--- src/rtl/regfile_wr_arbiter_if.sv ---
// Write-port arbiter bus: writeback stage, long-unit handshake, register-file write and status.
interface regfile_wr_arbiter_if #(
    parameter int DATA_WIDTH     = 16,
    parameter int REG_ADDR_WIDTH = 4
);
    logic                             pipe_en;
    logic        [REG_ADDR_WIDTH-1:0] pipe_addr;
    logic signed [DATA_WIDTH-1:0]     pipe_data;
    logic                             lu_valid;
    logic                             lu_ready;
    logic        [REG_ADDR_WIDTH-1:0] lu_addr;
    logic signed [DATA_WIDTH-1:0]     lu_data;
    logic                             rf_we;
    logic        [REG_ADDR_WIDTH-1:0] rf_addr;
    logic signed [DATA_WIDTH-1:0]     rf_data;
    logic                             stall_out;
    logic                             pending;

    modport master (
        output pipe_en, pipe_addr, pipe_data, lu_valid, lu_addr, lu_data,
        input  lu_ready, rf_we, rf_addr, rf_data, stall_out, pending
    );

    modport slave (
        input  pipe_en, pipe_addr, pipe_data, lu_valid, lu_addr, lu_data,
        output lu_ready, rf_we, rf_addr, rf_data, stall_out, pending
    );
endinterface

--- src/rtl/regfile_wr_arbiter.sv ---
// Shares the register-file write port between writeback and a buffered long-latency unit (WB_WAW_SQUASH_EN squashes stale results).
// Latency: pipe path 1 cycle; long-unit path 2 cycles minimum (accept, then pop into an idle slot).
// Backpressure: lu_ready drops while the FIFO is full; a head blocked STARVE_LIMIT cycles raises stall_out.
module regfile_wr_arbiter #(
    parameter int DATA_WIDTH     = 16,
    parameter int REG_ADDR_WIDTH = 4,
    parameter int FIFO_DEPTH     = 2,
    parameter int STARVE_LIMIT   = 4
) (
    input  logic                 clk_in,
    input  logic                 RST,
    regfile_wr_arbiter_if.slave  bus
);
    localparam int PW = $clog2(FIFO_DEPTH);
    localparam int CW = $clog2(STARVE_LIMIT + 1);
    localparam logic [CW-1:0] LIMIT = CW'(STARVE_LIMIT);

    logic        [PW:0]               wr_ptr, rd_ptr;
    logic        [PW-1:0]             wr_idx, rd_idx;
    logic        [REG_ADDR_WIDTH-1:0] q_addr [FIFO_DEPTH];
    logic signed [DATA_WIDTH-1:0]     q_data [FIFO_DEPTH];
    logic        [FIFO_DEPTH-1:0]     q_live, live_nxt;
    logic        [CW-1:0]             starve_cnt;
    logic                             stall_q;
    logic                             rf_we_q;
    logic        [REG_ADDR_WIDTH-1:0] rf_addr_q;
    logic signed [DATA_WIDTH-1:0]     rf_data_q;

    logic empty, full, head_live, head_squash;
    logic push, live_pop, dead_pop, pop, blocked;

    assign wr_idx = wr_ptr[PW-1:0];
    assign rd_idx = rd_ptr[PW-1:0];
    assign empty  = (wr_ptr == rd_ptr);
    assign full   = (wr_ptr[PW] != rd_ptr[PW]) && (wr_idx == rd_idx);

    assign head_live = !empty && q_live[rd_idx];
    assign push      = bus.lu_valid && bus.lu_ready;
    assign live_pop  = head_live && !bus.pipe_en;
    assign dead_pop  = !empty && !q_live[rd_idx];
    assign pop       = live_pop || dead_pop;

`ifdef WB_WAW_SQUASH_EN
    // A head squashed this edge is about to become dead, so it is not starving.
    assign head_squash = bus.pipe_en && head_live && (q_addr[rd_idx] == bus.pipe_addr);
`else
    assign head_squash = 1'b0;
`endif
    assign blocked = head_live && bus.pipe_en && !head_squash;

    always_comb begin
        live_nxt = q_live;
`ifdef WB_WAW_SQUASH_EN
        for (int i = 0; i < FIFO_DEPTH; i++) begin
            if (bus.pipe_en && (q_addr[i] == bus.pipe_addr)) begin
                live_nxt[i] = 1'b0;
            end
        end
`endif
        if (pop) begin
            live_nxt[rd_idx] = 1'b0;
        end
        // The freshly accepted entry is younger than the pipe write and stays live.
        if (push) begin
            live_nxt[wr_idx] = 1'b1;
        end
    end

    always_ff @(posedge clk_in) begin
        if (!RST) begin
            wr_ptr     <= '0;
            rd_ptr     <= '0;
            q_live     <= '0;
            starve_cnt <= '0;
            stall_q    <= 1'b0;
            rf_we_q    <= 1'b0;
            rf_addr_q  <= '0;
            rf_data_q  <= '0;
        end else begin
            if (push) begin
                wr_ptr <= wr_ptr + (PW+1)'(1);
            end
            if (pop) begin
                rd_ptr <= rd_ptr + (PW+1)'(1);
            end
            q_live <= live_nxt;

            if (bus.pipe_en) begin
                rf_we_q   <= 1'b1;
                rf_addr_q <= bus.pipe_addr;
                rf_data_q <= bus.pipe_data;
            end else if (live_pop) begin
                rf_we_q   <= 1'b1;
                rf_addr_q <= q_addr[rd_idx];
                rf_data_q <= q_data[rd_idx];
            end else begin
                rf_we_q   <= 1'b0;
            end

            if (pop || empty) begin
                starve_cnt <= '0;
            end else if (blocked && (starve_cnt != LIMIT)) begin
                starve_cnt <= starve_cnt + CW'(1);
            end

            if (live_pop) begin
                stall_q <= 1'b0;
            end else if (blocked && (starve_cnt >= LIMIT - CW'(1))) begin
                stall_q <= 1'b1;
            end
        end
    end

    always_ff @(posedge clk_in) begin
        if (push) begin
            q_addr[wr_idx] <= bus.lu_addr;
            q_data[wr_idx] <= bus.lu_data;
        end
    end

    assign bus.lu_ready  = RST && !full;
    assign bus.pending   = !empty;
    assign bus.stall_out = stall_q;
    assign bus.rf_we     = rf_we_q;
    assign bus.rf_addr   = rf_addr_q;
    assign bus.rf_data   = rf_data_q;
endmodule

--- src/flat_wrapper.sv ---
// flat-port wrapper written by rule: the top's interface ports become plain ports
module regfile_wr_arbiter_flat 
#(
    parameter int DATA_WIDTH     = 16,
    parameter int REG_ADDR_WIDTH = 4,
    parameter int FIFO_DEPTH     = 2,
    parameter int STARVE_LIMIT   = 4
)
  (clk_in, RST, bus_pipe_en, bus_pipe_addr, bus_pipe_data, bus_lu_valid, bus_lu_addr, bus_lu_data, bus_lu_ready, bus_rf_we, bus_rf_addr, bus_rf_data, bus_stall_out, bus_pending);
  regfile_wr_arbiter_if #(.DATA_WIDTH(DATA_WIDTH), .REG_ADDR_WIDTH(REG_ADDR_WIDTH)) bus_i ();
  input  logic clk_in;
  input  logic RST;
  input wire logic [$bits(bus_i.pipe_en)-1:0] bus_pipe_en;
  input wire logic [$bits(bus_i.pipe_addr)-1:0] bus_pipe_addr;
  input wire logic [$bits(bus_i.pipe_data)-1:0] bus_pipe_data;
  input wire logic [$bits(bus_i.lu_valid)-1:0] bus_lu_valid;
  input wire logic [$bits(bus_i.lu_addr)-1:0] bus_lu_addr;
  input wire logic [$bits(bus_i.lu_data)-1:0] bus_lu_data;
  output wire logic [$bits(bus_i.lu_ready)-1:0] bus_lu_ready;
  output wire logic [$bits(bus_i.rf_we)-1:0] bus_rf_we;
  output wire logic [$bits(bus_i.rf_addr)-1:0] bus_rf_addr;
  output wire logic [$bits(bus_i.rf_data)-1:0] bus_rf_data;
  output wire logic [$bits(bus_i.stall_out)-1:0] bus_stall_out;
  output wire logic [$bits(bus_i.pending)-1:0] bus_pending;
  assign bus_i.pipe_en = bus_pipe_en;
  assign bus_i.pipe_addr = bus_pipe_addr;
  assign bus_i.pipe_data = bus_pipe_data;
  assign bus_i.lu_valid = bus_lu_valid;
  assign bus_i.lu_addr = bus_lu_addr;
  assign bus_i.lu_data = bus_lu_data;
  assign bus_lu_ready = bus_i.lu_ready;
  assign bus_rf_we = bus_i.rf_we;
  assign bus_rf_addr = bus_i.rf_addr;
  assign bus_rf_data = bus_i.rf_data;
  assign bus_stall_out = bus_i.stall_out;
  assign bus_pending = bus_i.pending;
  regfile_wr_arbiter #(.DATA_WIDTH(DATA_WIDTH), .REG_ADDR_WIDTH(REG_ADDR_WIDTH), .FIFO_DEPTH(FIFO_DEPTH), .STARVE_LIMIT(STARVE_LIMIT)) u_core (.clk_in(clk_in), .RST(RST), .bus(bus_i));
endmodule
--- config.mk ---
export PLATFORM = asap7
export DESIGN_NAME = regfile_wr_arbiter_flat
export DESIGN_NICKNAME = d
export VERILOG_FILES = /design/src/rtl/regfile_wr_arbiter_if.sv /design/src/rtl/regfile_wr_arbiter.sv /design/src/flat_wrapper.sv
export SDC_FILE = /design/constraint.sdc
export NUM_CORES = 1
export LEC_CHECK = 0
export ABC_AREA = 1
export BUFFER_PORTS_ARGS = -buffer_cell BUFx2_ASAP7_75t_R
export CAP_MARGIN = 5
export CORE_ASPECT_RATIO = 1.4
export CORE_UTILIZATION = 52
export CORNER = TC
export DETAILED_ROUTE_END_ITERATION = 8
export PLACE_DENSITY = 0.89
export SLEW_MARGIN = 30
export SYNTH_ARGS = -nofsm -noshare
export SYNTH_HDL_FRONTEND = slang
export SYNTH_SLANG_ARGS = --single-unit
--- constraint.sdc ---
# times in ps, capacitances in fF
create_clock -name clk_in -period 220 [get_ports clk_in]
set_clock_uncertainty 5 [all_clocks]
set_input_delay 0 -clock clk_in [delete_from_list [all_inputs] [get_ports clk_in]]
set_output_delay 0 -clock clk_in [all_outputs]
set_load 0.5 [all_outputs]
--- asap7_excerpts/config.mk ---
# Some lines of asap7/config.mk
# The design's config.mk overrides what is set with ?=.
export DONT_USE_CELLS          = *x1p*_ASAP7* *xp*_ASAP7*
export DONT_USE_CELLS          += SDF* ICG*
export IO_PLACER_H             ?= M4
export IO_PLACER_V             ?= M5
export MIN_ROUTING_LAYER       ?= M2
export MIN_CLK_ROUTING_LAYER   ?= M4
export MAX_ROUTING_LAYER       ?= M7
--- asap7_excerpts/tech.lef ---
# Some lines of asap7/lef/asap7_tech_1x_201209.lef
LAYER M1
  TYPE ROUTING ;
  DIRECTION VERTICAL ;
  PITCH 0.036 ;
  WIDTH 0.018 ;
END M1
LAYER M2
  TYPE ROUTING ;
  DIRECTION HORIZONTAL ;
  WIDTH 0.018 ;
  PITCH 0.045 0.036 ;
END M2
LAYER M3
  TYPE ROUTING ;
  DIRECTION VERTICAL ;
  PITCH 0.036 ;
  WIDTH 0.018 ;
END M3
LAYER M4
  TYPE ROUTING ;
  DIRECTION HORIZONTAL ;
  PITCH 0.048 ;
  WIDTH 0.024 ;
END M4
LAYER M5
  TYPE ROUTING ;
  DIRECTION VERTICAL ;
  PITCH 0.048 ;
  WIDTH 0.024 ;
END M5
LAYER M6
  TYPE ROUTING ;
  DIRECTION HORIZONTAL ;
  PITCH 0.064 ;
  WIDTH 0.032 ;
END M6
LAYER M7
  TYPE ROUTING ;
  DIRECTION VERTICAL ;
  PITCH 0.064 ;
  WIDTH 0.032 ;
  TYPE ROUTING ;
  DIRECTION VERTICAL ;
END M7
# Some lines of asap7/lef/asap7sc7p5t_28_R_1x_220121a.lef
SITE asap7sc7p5t
  CLASS CORE ;
  SIZE 0.054 BY 0.270 ;
END asap7sc7p5t
--- asap7_excerpts/setRC.tcl ---
# Some lines of asap7/setRC.tcl
# Resistance in kohm and capacitance in fF, per um of wire. Final timing uses extracted values instead.
set_layer_rc -layer M2 -resistance 4.62311E-02 -capacitance 1.84542E-01
set_layer_rc -layer M3 -resistance 3.63251E-02 -capacitance 1.53955E-01
set_layer_rc -layer M4 -resistance 2.03083E-02 -capacitance 1.89434E-01
set_layer_rc -layer M5 -resistance 1.93005E-02 -capacitance 1.71593E-01
set_layer_rc -layer M6 -resistance 1.18619E-02 -capacitance 1.76146E-01
set_layer_rc -layer M7 -resistance 1.25311E-02 -capacitance 1.47030E-01
set_wire_rc -signal -resistance 3.23151E-02 -capacitance 1.73323E-01
set_wire_rc -clock -resistance 5.13971E-02 -capacitance 1.44549E-01
--- asap7_excerpts/cells.lib ---
/* An excerpt, not the whole library; the values are those that the flow read. It holds, for a
   selection of cell families, the type with the most total area after synthesis (run 1). It also
   covers part of the worst setup path after layout (run 1). Delay tables are given for some arcs of
   that path. Where several tables fit an arc's edges, the slowest sets its delay; tables that set
   no delay on this path are left out. The other tables are samples, cut to their first index
   points. Units and nominal conditions, the same in each file, are given once. Other cells,
   attributes and tables are omitted. */
/* asap7/lib/NLDM/asap7sc7p5t_OA_RVT_TT_nldm_211120.lib.gz */
library (asap7sc7p5t_OA_RVT_TT_nldm_211120) {
  delay_model : table_lookup;
  capacitive_load_unit (1,ff);
  leakage_power_unit : "1pW";
  time_unit : "1ps";
  voltage_unit : "1V";
  nom_temperature : 25;
  nom_voltage : 0.7;
  operating_conditions (PVT_0P7V_25C) {
    process : 1;
    temperature : 25;
    voltage : 0.7;
  }
  power_lut_template (power_template_7x7_x1) {
    variable_1 : input_transition_time;
    variable_2 : total_output_net_capacitance;
  }
  cell (OAI21x1_ASAP7_75t_R) {
    area : 0.11664;
    leakage_power () {
      value : 140.085;
    }
    pin (Y) {
      direction : output;
      function : "(!A1 * !A2) + (!B)";
      max_capacitance : 46.08;
      internal_power () {
        related_pin : "B";
        when : "(!A1 * A2)";
        rise_power (power_template_7x7_x1) {
          index_1 ("5, 10");
          index_2 ("0.72, 1.44, 2.88");
          values ( \
            "0.340016, 0.343668, 0.349536", \
            "0.330112, 0.336726, 0.33913" \
          );
        }
      }
    }
    pin (A1) {
      direction : input;
      capacitance : 1.1124;
    }
    pin (A2) {
      direction : input;
      capacitance : 0.952497;
    }
    pin (B) {
      direction : input;
      capacitance : 1.25069;
    }
  }
}
/* asap7/lib/NLDM/asap7sc7p5t_SEQ_RVT_TT_nldm_220123.lib */
library (asap7sc7p5t_SEQ_RVT_TT_nldm_220123) {
  lu_table_template (delay_template_7x7) {
    variable_1 : input_net_transition;
    variable_2 : total_output_net_capacitance;
  }
  power_lut_template (passive_power_template_7x1) {
    variable_1 : input_transition_time;
  }
  cell (DFFHQNx1_ASAP7_75t_R) {
    area : 0.2916;
    leakage_power () {
      value : 229.737;
    }
    pin (QN) {
      direction : output;
      function : "IQN";
      max_capacitance : 46.08;
    }
    pin (CLK) {
      direction : input;
      capacitance : 0.474736;
      internal_power () {
        when : "(!D * !QN)";
        fall_power (passive_power_template_7x1) {
          index_1 ("5, 10");
          values ( \
            "0.573837, 0.570405" \
          );
        }
      }
    }
    pin (D) {
      direction : input;
      capacitance : 0.558822;
    }
    ff (IQN,IQNN) {
      clocked_on : "CLK";
      next_state : "!D";
    }
  }
  cell (DFFHQNx2_ASAP7_75t_R) {
    area : 0.30618;
    pin (QN) {
      direction : output;
      function : "IQN";
      max_capacitance : 92.16;
      timing () {
        related_pin : "CLK";
        timing_sense : non_unate;
        timing_type : rising_edge;
        cell_fall (delay_template_7x7) {
          index_1 ("5, 10, 20, 40, 80, 160, 320");
          index_2 ("1.44, 2.88, 5.76, 11.52, 23.04, 46.08, 92.16");
          values ( \
            "56.9558, 62.9899, 72.3888, 86.116, 108.148, 147.468, 223.07", \
            "58.7106, 64.7409, 74.138, 87.8668, 109.908, 149.25, 224.819", \
            "62.0202, 68.0518, 77.445, 91.1746, 113.219, 152.559, 228.128", \
            "67.6857, 73.7106, 83.1076, 96.8401, 118.874, 158.205, 233.794", \
            "75.4957, 81.5261, 90.9239, 104.661, 126.75, 166.058, 241.624", \
            "85.8979, 91.923, 101.313, 115.049, 137.086, 176.45, 252.002", \
            "99.8237, 105.834, 115.222, 128.96, 151.034, 190.395, 266.077" \
          );
        }
      }
    }
    pin (CLK) {
      direction : input;
      capacitance : 0.474859;
    }
    pin (D) {
      direction : input;
      capacitance : 0.559029;
    }
    ff (IQN,IQNN) {
      clocked_on : "CLK";
      next_state : "!D";
    }
  }
}
/* asap7/lib/NLDM/asap7sc7p5t_SIMPLE_RVT_TT_nldm_211120.lib.gz */
library (asap7sc7p5t_SIMPLE_RVT_TT_nldm_211120) {
  lu_table_template (delay_template_7x7_x1) {
    variable_1 : input_net_transition;
    variable_2 : total_output_net_capacitance;
  }
  cell (NOR2x1_ASAP7_75t_R) {
    area : 0.08748;
    leakage_power () {
      value : 82.0628;
    }
    pin (Y) {
      direction : output;
      function : "(!A * !B)";
      max_capacitance : 46.08;
    }
    pin (A) {
      direction : input;
      capacitance : 1.00136;
    }
    pin (B) {
      direction : input;
      capacitance : 1.01718;
    }
  }
  cell (XNOR2x1_ASAP7_75t_R) {
    area : 0.17496;
    pin (Y) {
      direction : output;
      function : "(A * B) + (!A * !B)";
      max_capacitance : 46.08;
      timing () {
        related_pin : "A";
        timing_sense : positive_unate;
        timing_type : combinational;
        when : "B";
        cell_fall (delay_template_7x7_x1) {
          index_1 ("5, 10, 20, 40, 80, 160, 320");
          index_2 ("0.72, 1.44, 2.88, 5.76, 11.52, 23.04, 46.08");
          values ( \
            "17.6996, 19.9394, 24.0637, 32.0966, 48.2442, 80.7502, 145.909", \
            "19.3918, 21.6212, 25.8281, 33.9543, 50.0417, 82.5506, 147.715", \
            "22.6639, 24.9484, 29.152, 37.3107, 53.5036, 86.0182, 151.183", \
            "27.9816, 30.2574, 34.5572, 42.8573, 59.1928, 91.6525, 156.847", \
            "35.312, 37.8061, 42.2731, 50.5731, 66.8038, 99.382, 164.512", \
            "45.2438, 47.9869, 52.6594, 61.1154, 77.5503, 110.139, 175.076", \
            "58.4098, 61.5383, 66.6368, 75.4158, 91.9182, 124.48, 189.388" \
          );
        }
      }
    }
    pin (A) {
      direction : input;
      capacitance : 1.51956;
    }
    pin (B) {
      direction : input;
      capacitance : 1.51635;
    }
  }
}
### Cells and area after synthesis (run 1), for the excerpt's cell types

Cells by type
* DFFHQNx1: number 72, total area 20.995 um^2
* OAI21x1: number 107, total area 12.480 um^2
* NOR2x1: number 52, total area 4.549 um^2
* XNOR2x1: number 1, total area 0.175 um^2
* other types (17): number 259, total area 21.535 um^2
* total: number 491, total area 59.734 um^2

### Worst setup path after layout (run 1), arc by arc

With extracted wires. A load is pins plus wire; the timer also models wire resistance, so a delay can differ from the table's value at that load.

* path type: flip-flop to flip-flop
* clock arrival at the launching flip-flop: 63.7 ps

Arcs
* DFFHQNx2: arc CLK->QN, edges rise->fall, wire delay to the input 0.0 ps, input slew 24.2 ps, fanout 3, load 2.92 fF, arc delay 69.3 ps, arrival at the output 133.0 ps
* BUFx3: arc A->Y, edges fall->fall, wire delay to the input 0.2 ps, input slew 30.4 ps, fanout 2, load 2.54 fF, arc delay 26.9 ps, arrival at the output 160.0 ps
* XNOR2x1: arc A->Y, edges fall->fall, wire delay to the input 0.2 ps, input slew 11.2 ps, fanout 2, load 3.86 fF, arc delay 28.8 ps, arrival at the output 189.0 ps
* NAND2x2: arc B->Y, edges fall->rise, wire delay to the input 0.6 ps, input slew 30.7 ps, fanout 2, load 3.41 fF, arc delay 21.1 ps, arrival at the output 210.8 ps
* AOI21x1: arc A1->Y, edges rise->fall, wire delay to the input 0.3 ps, input slew 24.0 ps, fanout 1, load 1.41 fF, arc delay 15.6 ps, arrival at the output 226.7 ps
* BUFx6f: arc A->Y, edges fall->fall, wire delay to the input 0.1 ps, input slew 17.4 ps, fanout 6, load 7.71 fF, arc delay 23.1 ps, arrival at the output 250.0 ps
* BUFx6f: arc A->Y, edges fall->fall, wire delay to the input 1.7 ps, input slew 15.5 ps, fanout 10, load 6.67 fF, arc delay 22.0 ps, arrival at the output 273.6 ps
* AND2x2: arc B->Y, edges fall->fall, wire delay to the input 1.1 ps, input slew 13.6 ps, fanout 1, load 1.49 fF, arc delay 22.0 ps, arrival at the output 296.8 ps
* NOR2x1: arc A->Y, edges fall->rise, wire delay to the input 0.2 ps, input slew 10.4 ps, fanout 1, load 1.12 fF, arc delay 12.7 ps, arrival at the output 309.7 ps

* arrival: 309.9 ps
* required time: 265.0 ps
* path slack: -44.9 ps

==> metrics.csv, run 1 <==
metric;value;unit
dr.pass1.iters;4;
cts_tree;done;
path_delay_family;buffers and inverters;
fin_nets;765;
fp.dieH;14.7;um
drt_wl_total;1.64;mm
synthesis.area;59.7;um^2
grt_setup_unrepaired;yes;
worst-path-stages;8;
die-area;162;um^2
fin_crit;265;ps
final_area;85.8;um^2
synth.yosys.seq_area_share;35.1;%
min_path_type;in -> reg;
pin_count;68;
synth.distinct_cells;21;
cp_common_cell;BUFx6f;
place_area;68.6;um^2
powerDensity;24100;nW/um^2
wl_per_cell;2.00;um
slew_headroom;63.6;%
drv_slew;0;
critPathCapture;u_core.bus.rf_data[2];
path_clk_slew;27;ps
n_fill_cell;422;
whs;5.44;ps
clockRootBuffer;BUFx4;
cts_buffers;9;
rrSetupSlack;-45;ps
maxCapViolCount;0;
crit_chain;BUFx3 > XNOR2x1 > NAND2x2 > AOI21x1 > BUFx6f > BUFx6f > AND2x2 > NOR2x1;
portBuffers;67;
reg2reg_to;u_core.bus.rf_data[2];
finalHoldViolations;0;
cp-start-kind;register;
synth_cells;491;
dpl.cell_count;651;
status;finished with violations;
required;265;ps
globalRouteTotalUtil;12.0;%
fin_crit_sh;120;%
max-clock-path-buffers;2;
ys_ff_latch;72;
slowest_stage;DFFHQNx2;
drive_above_1_share;44.2;%
crit_fanout;10;
place_congestion;0.552;
setup_tns;-2149;ps
syn_avg_cell_area;0.122;um^2
gr-total-overflow;0;
critPathLaunch;u_core.rd_ptr[0];
worstPathArrival;310;ps
rows;46;
grt_pass1_vias;5003;
drtIter0Drc;76;
area_growth;43.7;%
totalPowerFinal;2.07;mW
dpl.hpwl;804;um
critPathBufInv;3;
leakagePower;73.0;nW
critPathCaptureType;register;
synth_fp_nets;535;
vias;5215;
cts-htree-levels;3;
cts.sinks;72;
clk_latency;65;ps
ys_warn_count;1;
setup_violations;74;
irDropWorstVdd;0.00702;V
ant_nets;0;
reg2reg_from;u_core.rd_ptr[0];
layout.cells.non_filler;818;
grt_first_pass_wirelength;2.46;mm
start_util;53.3;%
drc;0;
worst_slack;-44.9;ps
grt_max_degree;22;
worstHoldStart;bus_lu_data[5];
fmax;3.78;GHz
violations;setup timing;
ff2ff_path_depth;8;
via_per_inst;6.38;
cpPeakStageDelay;69;ps
die_w;11.1;um
worst_pin_slew;116;ps
antenna_cells;0;
core_area;112;um^2
setup.worst_path.class;reg -> reg;
-- state kept, by name (all words and copies together) (netlist names), named ones only --
| register | flops |
|---|---|
| u_core.q_data | 32 |
| u_core.bus.rf_data | 16 |
| u_core.q_addr | 8 |
| u_core.bus.rf_addr | 4 |
| u_core.starve_cnt | 3 |
| u_core.q_live | 2 |
| u_core.rd_ptr | 2 |
| u_core.wr_ptr | 2 |
| u_core.bus.rf_we | 1 |
| u_core.bus.stall_out | 1 |
-- worst min-delay path by stage --
stage | to | slack (ps) | depth (start not counted)
final | u_core.q_data[0][5] | 5 | 6
after global routing | u_core.q_data[0][5] | 5 | 6
after CTS | u_core.bus.rf_data[14] | 5 | 7
after detailed placement | u_core.q_data[1][14] | 21 | 3
after global placement | u_core.q_data[1][0] | 20 | 3
after floorplan | u_core.q_addr[1][0] | -0.6 | 2
-- where the power goes --
part	switching, mW	internal [mW]
sequential	0.0793	0.625
clock	0.147	0.187
combinational	0.586	0.445
total	0.812	1.26
-- metrics by stage --
stage,worst slack [ps],utilization [%]
6_report,-44.9,76.6
5_1_grt,-48.9,76.6
4_1_cts,-28.9,75.0
3_5_place_dp,-35.9,61.2
3_3_place_gp,-29.4,61.2
2_1_floorplan,-17.8,-
-- area by class of cell --
class	instances	area [um^2]	area share [%]
multi-input combinational	294	33.8	39.4
clock inverter	2	0.146	0.170
tap	92	2.68	3.13
inverter	93	4.16	4.84
timing repair buffer	251	21.9	25.5
sequential	72	21.0	24.5
clock buffer	14	2.08	2.43
-- what timing repair did --
action	4_1_cts	5_1_grt
pin swaps	27	10
resized for setup	43	24
hold endpoints to repair	72	0
setup endpoints to repair	73	73
cloned	8	3
hold buffers	127	0
setup buffers	11	5
-- metal layers --
| layer | global-route usage [%] | vias up | wire (um) |
|---|---|---|---|
| M7 | 0 | - | 0 |
| M6 | 0 | 0 | 0 |
| M5 | 4.20 | 0 | 75 |
| M4 | 2.70 | 87 | 162 |
| M3 | 26.3 | 405 | 861 |
| M2 | 24.5 | 2755 | 535 |
| M1 | - | 1968 | - |
-- worst reg2reg max path: cells and delay by family (launching register included) --
| family | cells | stage delay, ps |
|---|---|---|
| XOR/XNOR | 1 | 29 |
| flip-flops | 1 | 69 |
| AO/OA/AOI/OAI | 1 | 16 |
| buffers and inverters | 3 | 74 |
| AND/OR/NAND/NOR | 3 | 58 |
-- logic make-up after synthesis --
group | count (synthesis) | synth area share, %
and+or+nand+nor | 147 | 24.5
buffers and inverters | 125 | 11.2
xor gates and xnor gates | 7 | 1.90
DFF | 72 | 35.1
AOI/OAI and AO/OA | 140 | 27.2
-- Yosys cell counts (all sizes together) --
cell type | n | area (um^2)
AND2 | 20 | 1.75
AND4 | 1 | 0.102
AO21 | 2 | 0.175
AOI21 | 30 | 3.50
BUF | 32 | 2.58
DFFHQN | 72 | 21.0
INV | 93 | 4.11
NAND2 | 50 | 4.49
NAND3 | 22 | 3.53
NOR2 | 53 | 4.69
OA21 | 1 | 0.102
OAI21 | 107 | 12.5
OR3 | 1 | 0.0875
XNOR2 | 4 | 0.656
XOR2 | 3 | 0.481
-- cells in the final DEF, fill, tap and decap left out --
cell and n:
BUFx2 192, OAI21x1 107, INVx1 89, DFFHQNx1 70, NOR2x1 48, NAND2x1 44, AOI21x1 30, BUFx3 26
BUFx6f 24, AND2x2 20, NAND3x1 12, NAND3x2 10, BUFx4 9, BUFx12f 7, NAND2x2 6, NOR2x2 5
INVx3 4, BUFx10 4, XOR2x2 3, XNOR2x2 3, INVx2 2, AO21x1 2, DFFHQNx2 2, BUFx4f 2
XNOR2x1 1, OA21x2 1, OR3x1 1, AND4x1 1, BUFx24 1
Note: power is estimated with default switching activity, not from simulation.
==> run 2: changes to the inputs <==
--- a/config.mk
+++ b/config.mk
@@ -12,6 +12,7 @@
 export CORE_UTILIZATION = 52
 export CORNER = TC
 export DETAILED_ROUTE_END_ITERATION = 8
+export GPL_TIMING_DRIVEN = 0
 export PLACE_DENSITY = 0.89
 export SLEW_MARGIN = 30
 export SYNTH_ARGS = -nofsm -noshare
==> metrics.csv, run 2 (synthesized netlist as in run 1, its figures left out) <==
metric;value;unit;change
status;finished with violations;;unchanged
violations;setup timing;;unchanged
clockRootBuffer;BUFx4;;unchanged
wl_per_cell;1.82;um;was 2.00 um
max-clock-path-buffers;2;;unchanged
drt_wl_total;1.49;mm;was 1.64 mm
critPathCaptureType;register;;unchanged
portBuffers;66;;was 67
cpPeakStageDelay;57;ps;was 69 ps
dpl.hpwl;846;um;was 804 um
slew_headroom;76.4;%;was 63.6%
pin_count;68;;unchanged
grt_max_degree;13;;was 22
regMostFlops;u_core.q_data;;unchanged
globalRouteTotalUtil;11.3;%;was 12.0%
die_w;11.1;um;unchanged
n_fill_cell;442;;was 422
cp_common_cell;BUFx6f;;unchanged
vias;4970;;was 5215
seq_area;21.0;um^2;about the same
place_congestion;0.567;;was 0.552
start_util;53.3;%;unchanged
cellInternalPower;1.22;mW;was 1.26 mW
power.share.clock;16.6;%;was 16.2%
irDropWorstVdd;0.00826;V;was 0.00702 V
antenna_cells;0;;unchanged
cts-htree-levels;3;;unchanged
setup.worst_path.class;reg -> reg;;unchanged
final_core_util;74.5;%;was 76.6%
multi_input_area;33.2;um^2;was 33.8 um^2
dr.max_layer_used;M5;;unchanged
largest_reg_flops;32;;unchanged
worst_pin_slew;75.5;ps;was 116 ps
p_seq_share;34.8;%;was 34.0%
dr.pass1.iters;4;;unchanged
layout.cells.non_filler;817;;was 818
drtIter0Drc;44;;was 76
power_frac_comb;48.5;%;was 49.8%
path_clk_slew;25;ps;was 27 ps
wl_m2;445;um;was 535 um
area_growth;39.6;%;was 43.7%
crit_fanout;8;;was 10
via_per_inst;6.08;;was 6.38
fmax;3.90;GHz;was 3.78 GHz
finalHoldViolations;0;;unchanged
critPathBufInv;5;;was 3
grt_first_pass_wirelength;2.33;mm;was 2.46 mm
dpl.cell_count;649;;was 651
leakagePower;68.9;nW;was 73.0 nW
drc;0;;unchanged
slowest_stage;DFFHQNx1;;was DFFHQNx2
p_sw_share;38.9;%;was 39.2%
fp.dieH;14.7;um;unchanged
required;266;ps;was 265 ps
grt_pass1_vias;4990;;was 5003
drive_above_1_share;42.6;%;was 44.2%
layout_common_cells;BUFx2, OAI21x1, INVx1;;unchanged
wl_m3;845;um;was 861 um
setup_violations;74;;unchanged
cp-start-kind;register;;unchanged
fin_crit;257;ps;was 265 ps
grt_setup_unrepaired;yes;;unchanged
layout_commonest_cell;BUFx2;;unchanged
cts.sinks;72;;unchanged
ant_nets;0;;unchanged
drv_slew;0;;unchanged
power_switching;777;uW;was 812 uW
worst_slack;-36.6;ps;was -44.9 ps
cts_buffers;9;;unchanged
powerDensity;24000;nW/um^2;was 24100 nW/um^2
die-area;162;um^2;unchanged
core_area;112;um^2;unchanged
worstPathArrival;302;ps;was 310 ps
min_path_type;in -> reg;;unchanged
gr-total-overflow;0;;unchanged
cts_tree;done;;unchanged
wl_m4;125;um;was 162 um
path_delay_family;buffers and inverters;;unchanged
fin_crit_sh;117;%;was 120%
crit_chain;BUFx6f > INVx3 > NOR2x2 > NOR2x1 > INVx1 > AOI21x1 > BUFx6f > BUFx6f > AND2x2 > NOR2x1;;was BUFx3 > XNOR2x1 > NAND2x2 > AOI21x1 > BUFx6f > BUFx6f > AND2x2 > NOR2x1
fin_nets;764;;was 765
rows;46;;unchanged
clk_latency;65;ps;about the same
maxCapViolCount;0;;unchanged
==> run 2: repair_timing <==
item,in CTS,in global routing
setup buffers,14,7
resized for setup,31,20
hold buffers,127,0
endpoints found under the hold margin,72,0
pin swaps,7,4
cloned,4,1
setup endpoints to repair,70,74
==> run 2: final timing paths <==
check / from / endpoint / slack (ps) / cells after the start
max: u_core.rd_ptr[0] / u_core.bus.rf_data[15] / -37 / 10
max reg2reg: u_core.rd_ptr[0] / u_core.bus.rf_data[15] / -37 / 10
min reg2reg: u_core.q_live[1] / u_core.q_live[1] / 51 / 1
min: bus_pipe_data[9] / u_core.bus.rf_data[9] / 3 / 7
==> run 2: cell type report <==
cell class	count	area share (%)
clock buffers	14	2.50
repair buffers	219	20.3
multi-input cells	294	39.7
inverters	93	4.95
clock inverters	2	0.175
well taps	92	3.22
plain buffers	31	3.92
flip-flops and latches	72	25.2
==> run 2: metal layers <==
layer / vias to the layer above / track usage (%)
M7: - / 0
M6: 0 / 0
M5: 0 / 3.90
M4: 84 / 2.75
M3: 324 / 27.3
M2: 2590 / 20.4
M1: 1972 / -
==> run 2: power groups by stage <==
stage | Combinational (mW) | Sequential [mW] | Clock (mW)
after floorplan | 0.676 | 0.702 | 0
after global placement | 0.767 | 0.706 | 0
after detailed placement | 0.783 | 0.709 | 0
after CTS | 0.897 | 0.690 | 0.328
after global routing | 1.01 | 0.703 | 0.343
final | 0.971 | 0.697 | 0.332
==> run 2: per-stage QoR <==
stage	power, mW	worst slack [ps]	instance area (um^2)	hold WS [ps]	setup TNS (ps)
after floorplan	1.38	-17.8	60.1	-0.613	-1014
after global placement	1.47	-32.7	67.6	20.2	-1783
after detailed placement	1.49	-37.0	67.6	21.0	-1950
after CTS	1.91	-24.4	81.8	1.83	-1390
after global routing	2.06	-43.8	83.4	3.07	-2664
final	2.00	-36.6	83.4	3.20	-2176
==> run 2: worst reg2reg max path, stage delays in order (launching register included) <==
cell and delay, ps:
DFFHQNx1 57, BUFx6f 25, INVx3 12, NOR2x2 14, NOR2x1 18, INVx1 18
AOI21x1 14, BUFx6f 25, BUFx6f 25, AND2x2 21, NOR2x1 10
==> run 3: changes to the inputs <==
--- a/config.mk
+++ b/config.mk
@@ -13,6 +13,7 @@
 export CORNER = TC
 export DETAILED_ROUTE_END_ITERATION = 8
 export GPL_TIMING_DRIVEN = 0
+export MAX_ROUTING_LAYER = M5
 export PLACE_DENSITY = 0.89
 export SLEW_MARGIN = 30
 export SYNTH_ARGS = -nofsm -noshare
==> metrics.csv, run 3 (synthesized netlist as in run 1, its figures left out) <==
metric;value;unit;change
powerDensity;23900;nW/um^2;was 24000 nW/um^2
antenna_cells;0;;unchanged
area_growth;40.5;%;was 39.6%
critPathBufInv;2;;was 5
layout_commonest_cell;BUFx2;;unchanged
rrSetupSlack;-34;ps;was -37 ps
drtIter0Drc;73;;was 44
drt_wl_total;1.46;mm;was 1.49 mm
status;finished with violations;;unchanged
cts_tree;done;;unchanged
max-clock-path-buffers;2;;unchanged
cts-htree-levels;3;;unchanged
slew_headroom;75.8;%;was 76.4%
grt_max_degree;13;;unchanged
dr.pass1.iters;4;;unchanged
worst_slack;-33.6;ps;was -36.6 ps
critPathCaptureType;register;;unchanged
violations;setup timing;;unchanged
rows;46;;unchanged
reg2reg_to;u_core.q_data[1][14];;was u_core.bus.rf_data[15]
start_util;53.3;%;unchanged
cpPeakStageDelay;57;ps;about the same
place_ws;-37.1;ps;was -37.0 ps
finalHoldViolations;0;;unchanged
fp.dieH;14.7;um;unchanged
final_core_util;75.0;%;was 74.5%
worstHoldEndpoint;u_core.bus.rf_data[9];;unchanged
worst_pin_slew;77.3;ps;was 75.5 ps
worstHoldStart;bus_pipe_data[9];;unchanged
slowest_stage;DFFHQNx1;;unchanged
die_w;11.1;um;unchanged
ant_nets;0;;unchanged
drv_slew;0;;unchanged
dpl.hpwl;846;um;unchanged
ff2ff_path_depth;7;;was 10
clk_latency;64;ps;was 65 ps
crit_chain;BUFx6f > XOR2x2 > OAI21x1 > NOR2x2 > NAND2x2 > BUFx6f > OAI21x1;;was BUFx6f > INVx3 > NOR2x2 > NOR2x1 > INVx1 > AOI21x1 > BUFx6f > BUFx6f > AND2x2 > NOR2x1
setup_violations;73;;was 74
fin_crit;254;ps;was 257 ps
fin_nets;766;;was 764
cts_buffers;9;;unchanged
place_congestion;0.595;;was 0.567
totalPowerFinal;2.01;mW;was 2.00 mW
die-area;162;um^2;unchanged
maxCapViolCount;0;;unchanged
reg2reg_from;u_core.rd_ptr[0];;unchanged
via_per_inst;6.01;;was 6.08
gr-total-overflow;0;;unchanged
drc;0;;unchanged
fmax;3.94;GHz;was 3.90 GHz
grt_pass1_vias;4935;;was 4990
vias;4921;;was 4970
clockRootBuffer;BUFx4;;unchanged
min_path_type;in -> reg;;unchanged
crit_fanout;10;;was 8
fin_crit_sh;115;%;was 117%
wl_per_cell;1.78;um;was 1.82 um
cp-start-kind;register;;unchanged
required;266;ps;about the same
cts.sinks;72;;unchanged
setup.worst_path.class;reg -> reg;;unchanged
grt_first_pass_wirelength;2.33;mm;about the same
holdPathStages;7;;unchanged
portBuffers;66;;unchanged
worstPathArrival;300;ps;was 302 ps
pin_count;68;;unchanged
grt_setup_unrepaired;yes;;unchanged
layout_common_cells;BUFx2, OAI21x1, INVx1;;unchanged
core_area;112;um^2;unchanged
path_delay_family;flip-flops;;was buffers and inverters
whs;4.03;ps;was 3.20 ps
regMostFlops;u_core.q_data;;unchanged
globalRouteTotalUtil;14.8;%;was 11.3%
setup_tns;-1989;ps;was -2176 ps
drive_above_1_share;42.6;%;about the same
leakagePower;69.7;nW;was 68.9 nW
irDropWorstVdd;0.00779;V;was 0.00826 V
largest_reg_flops;32;;unchanged
path_clk_slew;25;ps;about the same
## run 3: changes by cell type in the layout (fill, tap and decap cells not counted), sizes merged
cell,before,now
BUF,264,266
## run 3: cell type report
type	instances	area, um^2
Multi-Input combinational cell	294	33.5
Fill cell	441	28.1
Sequential cell	72	21.0
Timing Repair Buffer	220	17.1
Inverter	93	4.14
Buffer	32	3.30
Tap cell	92	2.68
Clock buffer	14	2.08
Clock inverter	2	0.146
## run 3: worst reg2reg max path, stage by stage (launching register included)
cell and delay [ps]:
DFFHQNx1 57, BUFx6f 28, XOR2x2 39, OAI21x1 22, NOR2x2 26, NAND2x2 18
BUFx6f 28, OAI21x1 19
## run 3: repair_timing
action,4_1_cts,5_1_grt
pin swaps,7,10
endpoints found under the hold margin,72,0
endpoints found under the setup margin,70,74
resized for setup,31,26
cloned,4,1
setup buffers,14,8
hold buffers,127,0
## run 3: per-layer routing
metal,part of all wire [%],track usage (%),routed length (um),up-vias
M7,0,-,0,-
M6,0,-,0,0
M5,4.0,3.97,58,0
M4,8.0,2.48,117,64
M3,58,27.3,842,304
M2,30,20.5,443,2576
M1,-,-,-,1977
## run 3: stage by stage
| step | cells | cell area [um^2] |
|---|---|---|
| final | 819 | 84.0 |
| after global routing | 819 | 84.0 |
| after CTS | 810 | 81.8 |
| after detailed placement | 649 | 67.6 |
| after global placement | 649 | 67.6 |
| after floorplan | 491 | 60.1 |
## run 3: worst max path at each step
| stage | startpoint | end | slack [ps] | cells past startpoint |
|---|---|---|---|---|
| floorplan | u_core.rd_ptr[0] | u_core.q_addr[1][3] | -18 | 7 |
| global placement | u_core.rd_ptr[0] | u_core.bus.rf_data[2] | -33 | 8 |
| detailed placement | u_core.rd_ptr[0] | u_core.bus.rf_data[5] | -37 | 8 |
| CTS | u_core.rd_ptr[0] | u_core.bus.rf_data[5] | -25 | 8 |
| global route | u_core.rd_ptr[0] | u_core.bus.rf_data[3] | -40 | 10 |
| finish | u_core.rd_ptr[0] | u_core.q_data[1][14] | -34 | 7 |
## run 3: power breakdown
group          internal (mW)  switching [mW]  leakage (nW)
Combinational          0.419           0.559          50.3
Clock                  0.187           0.144          3.00
Sequential             0.624          0.0737          16.4
Total                   1.23           0.777          69.7
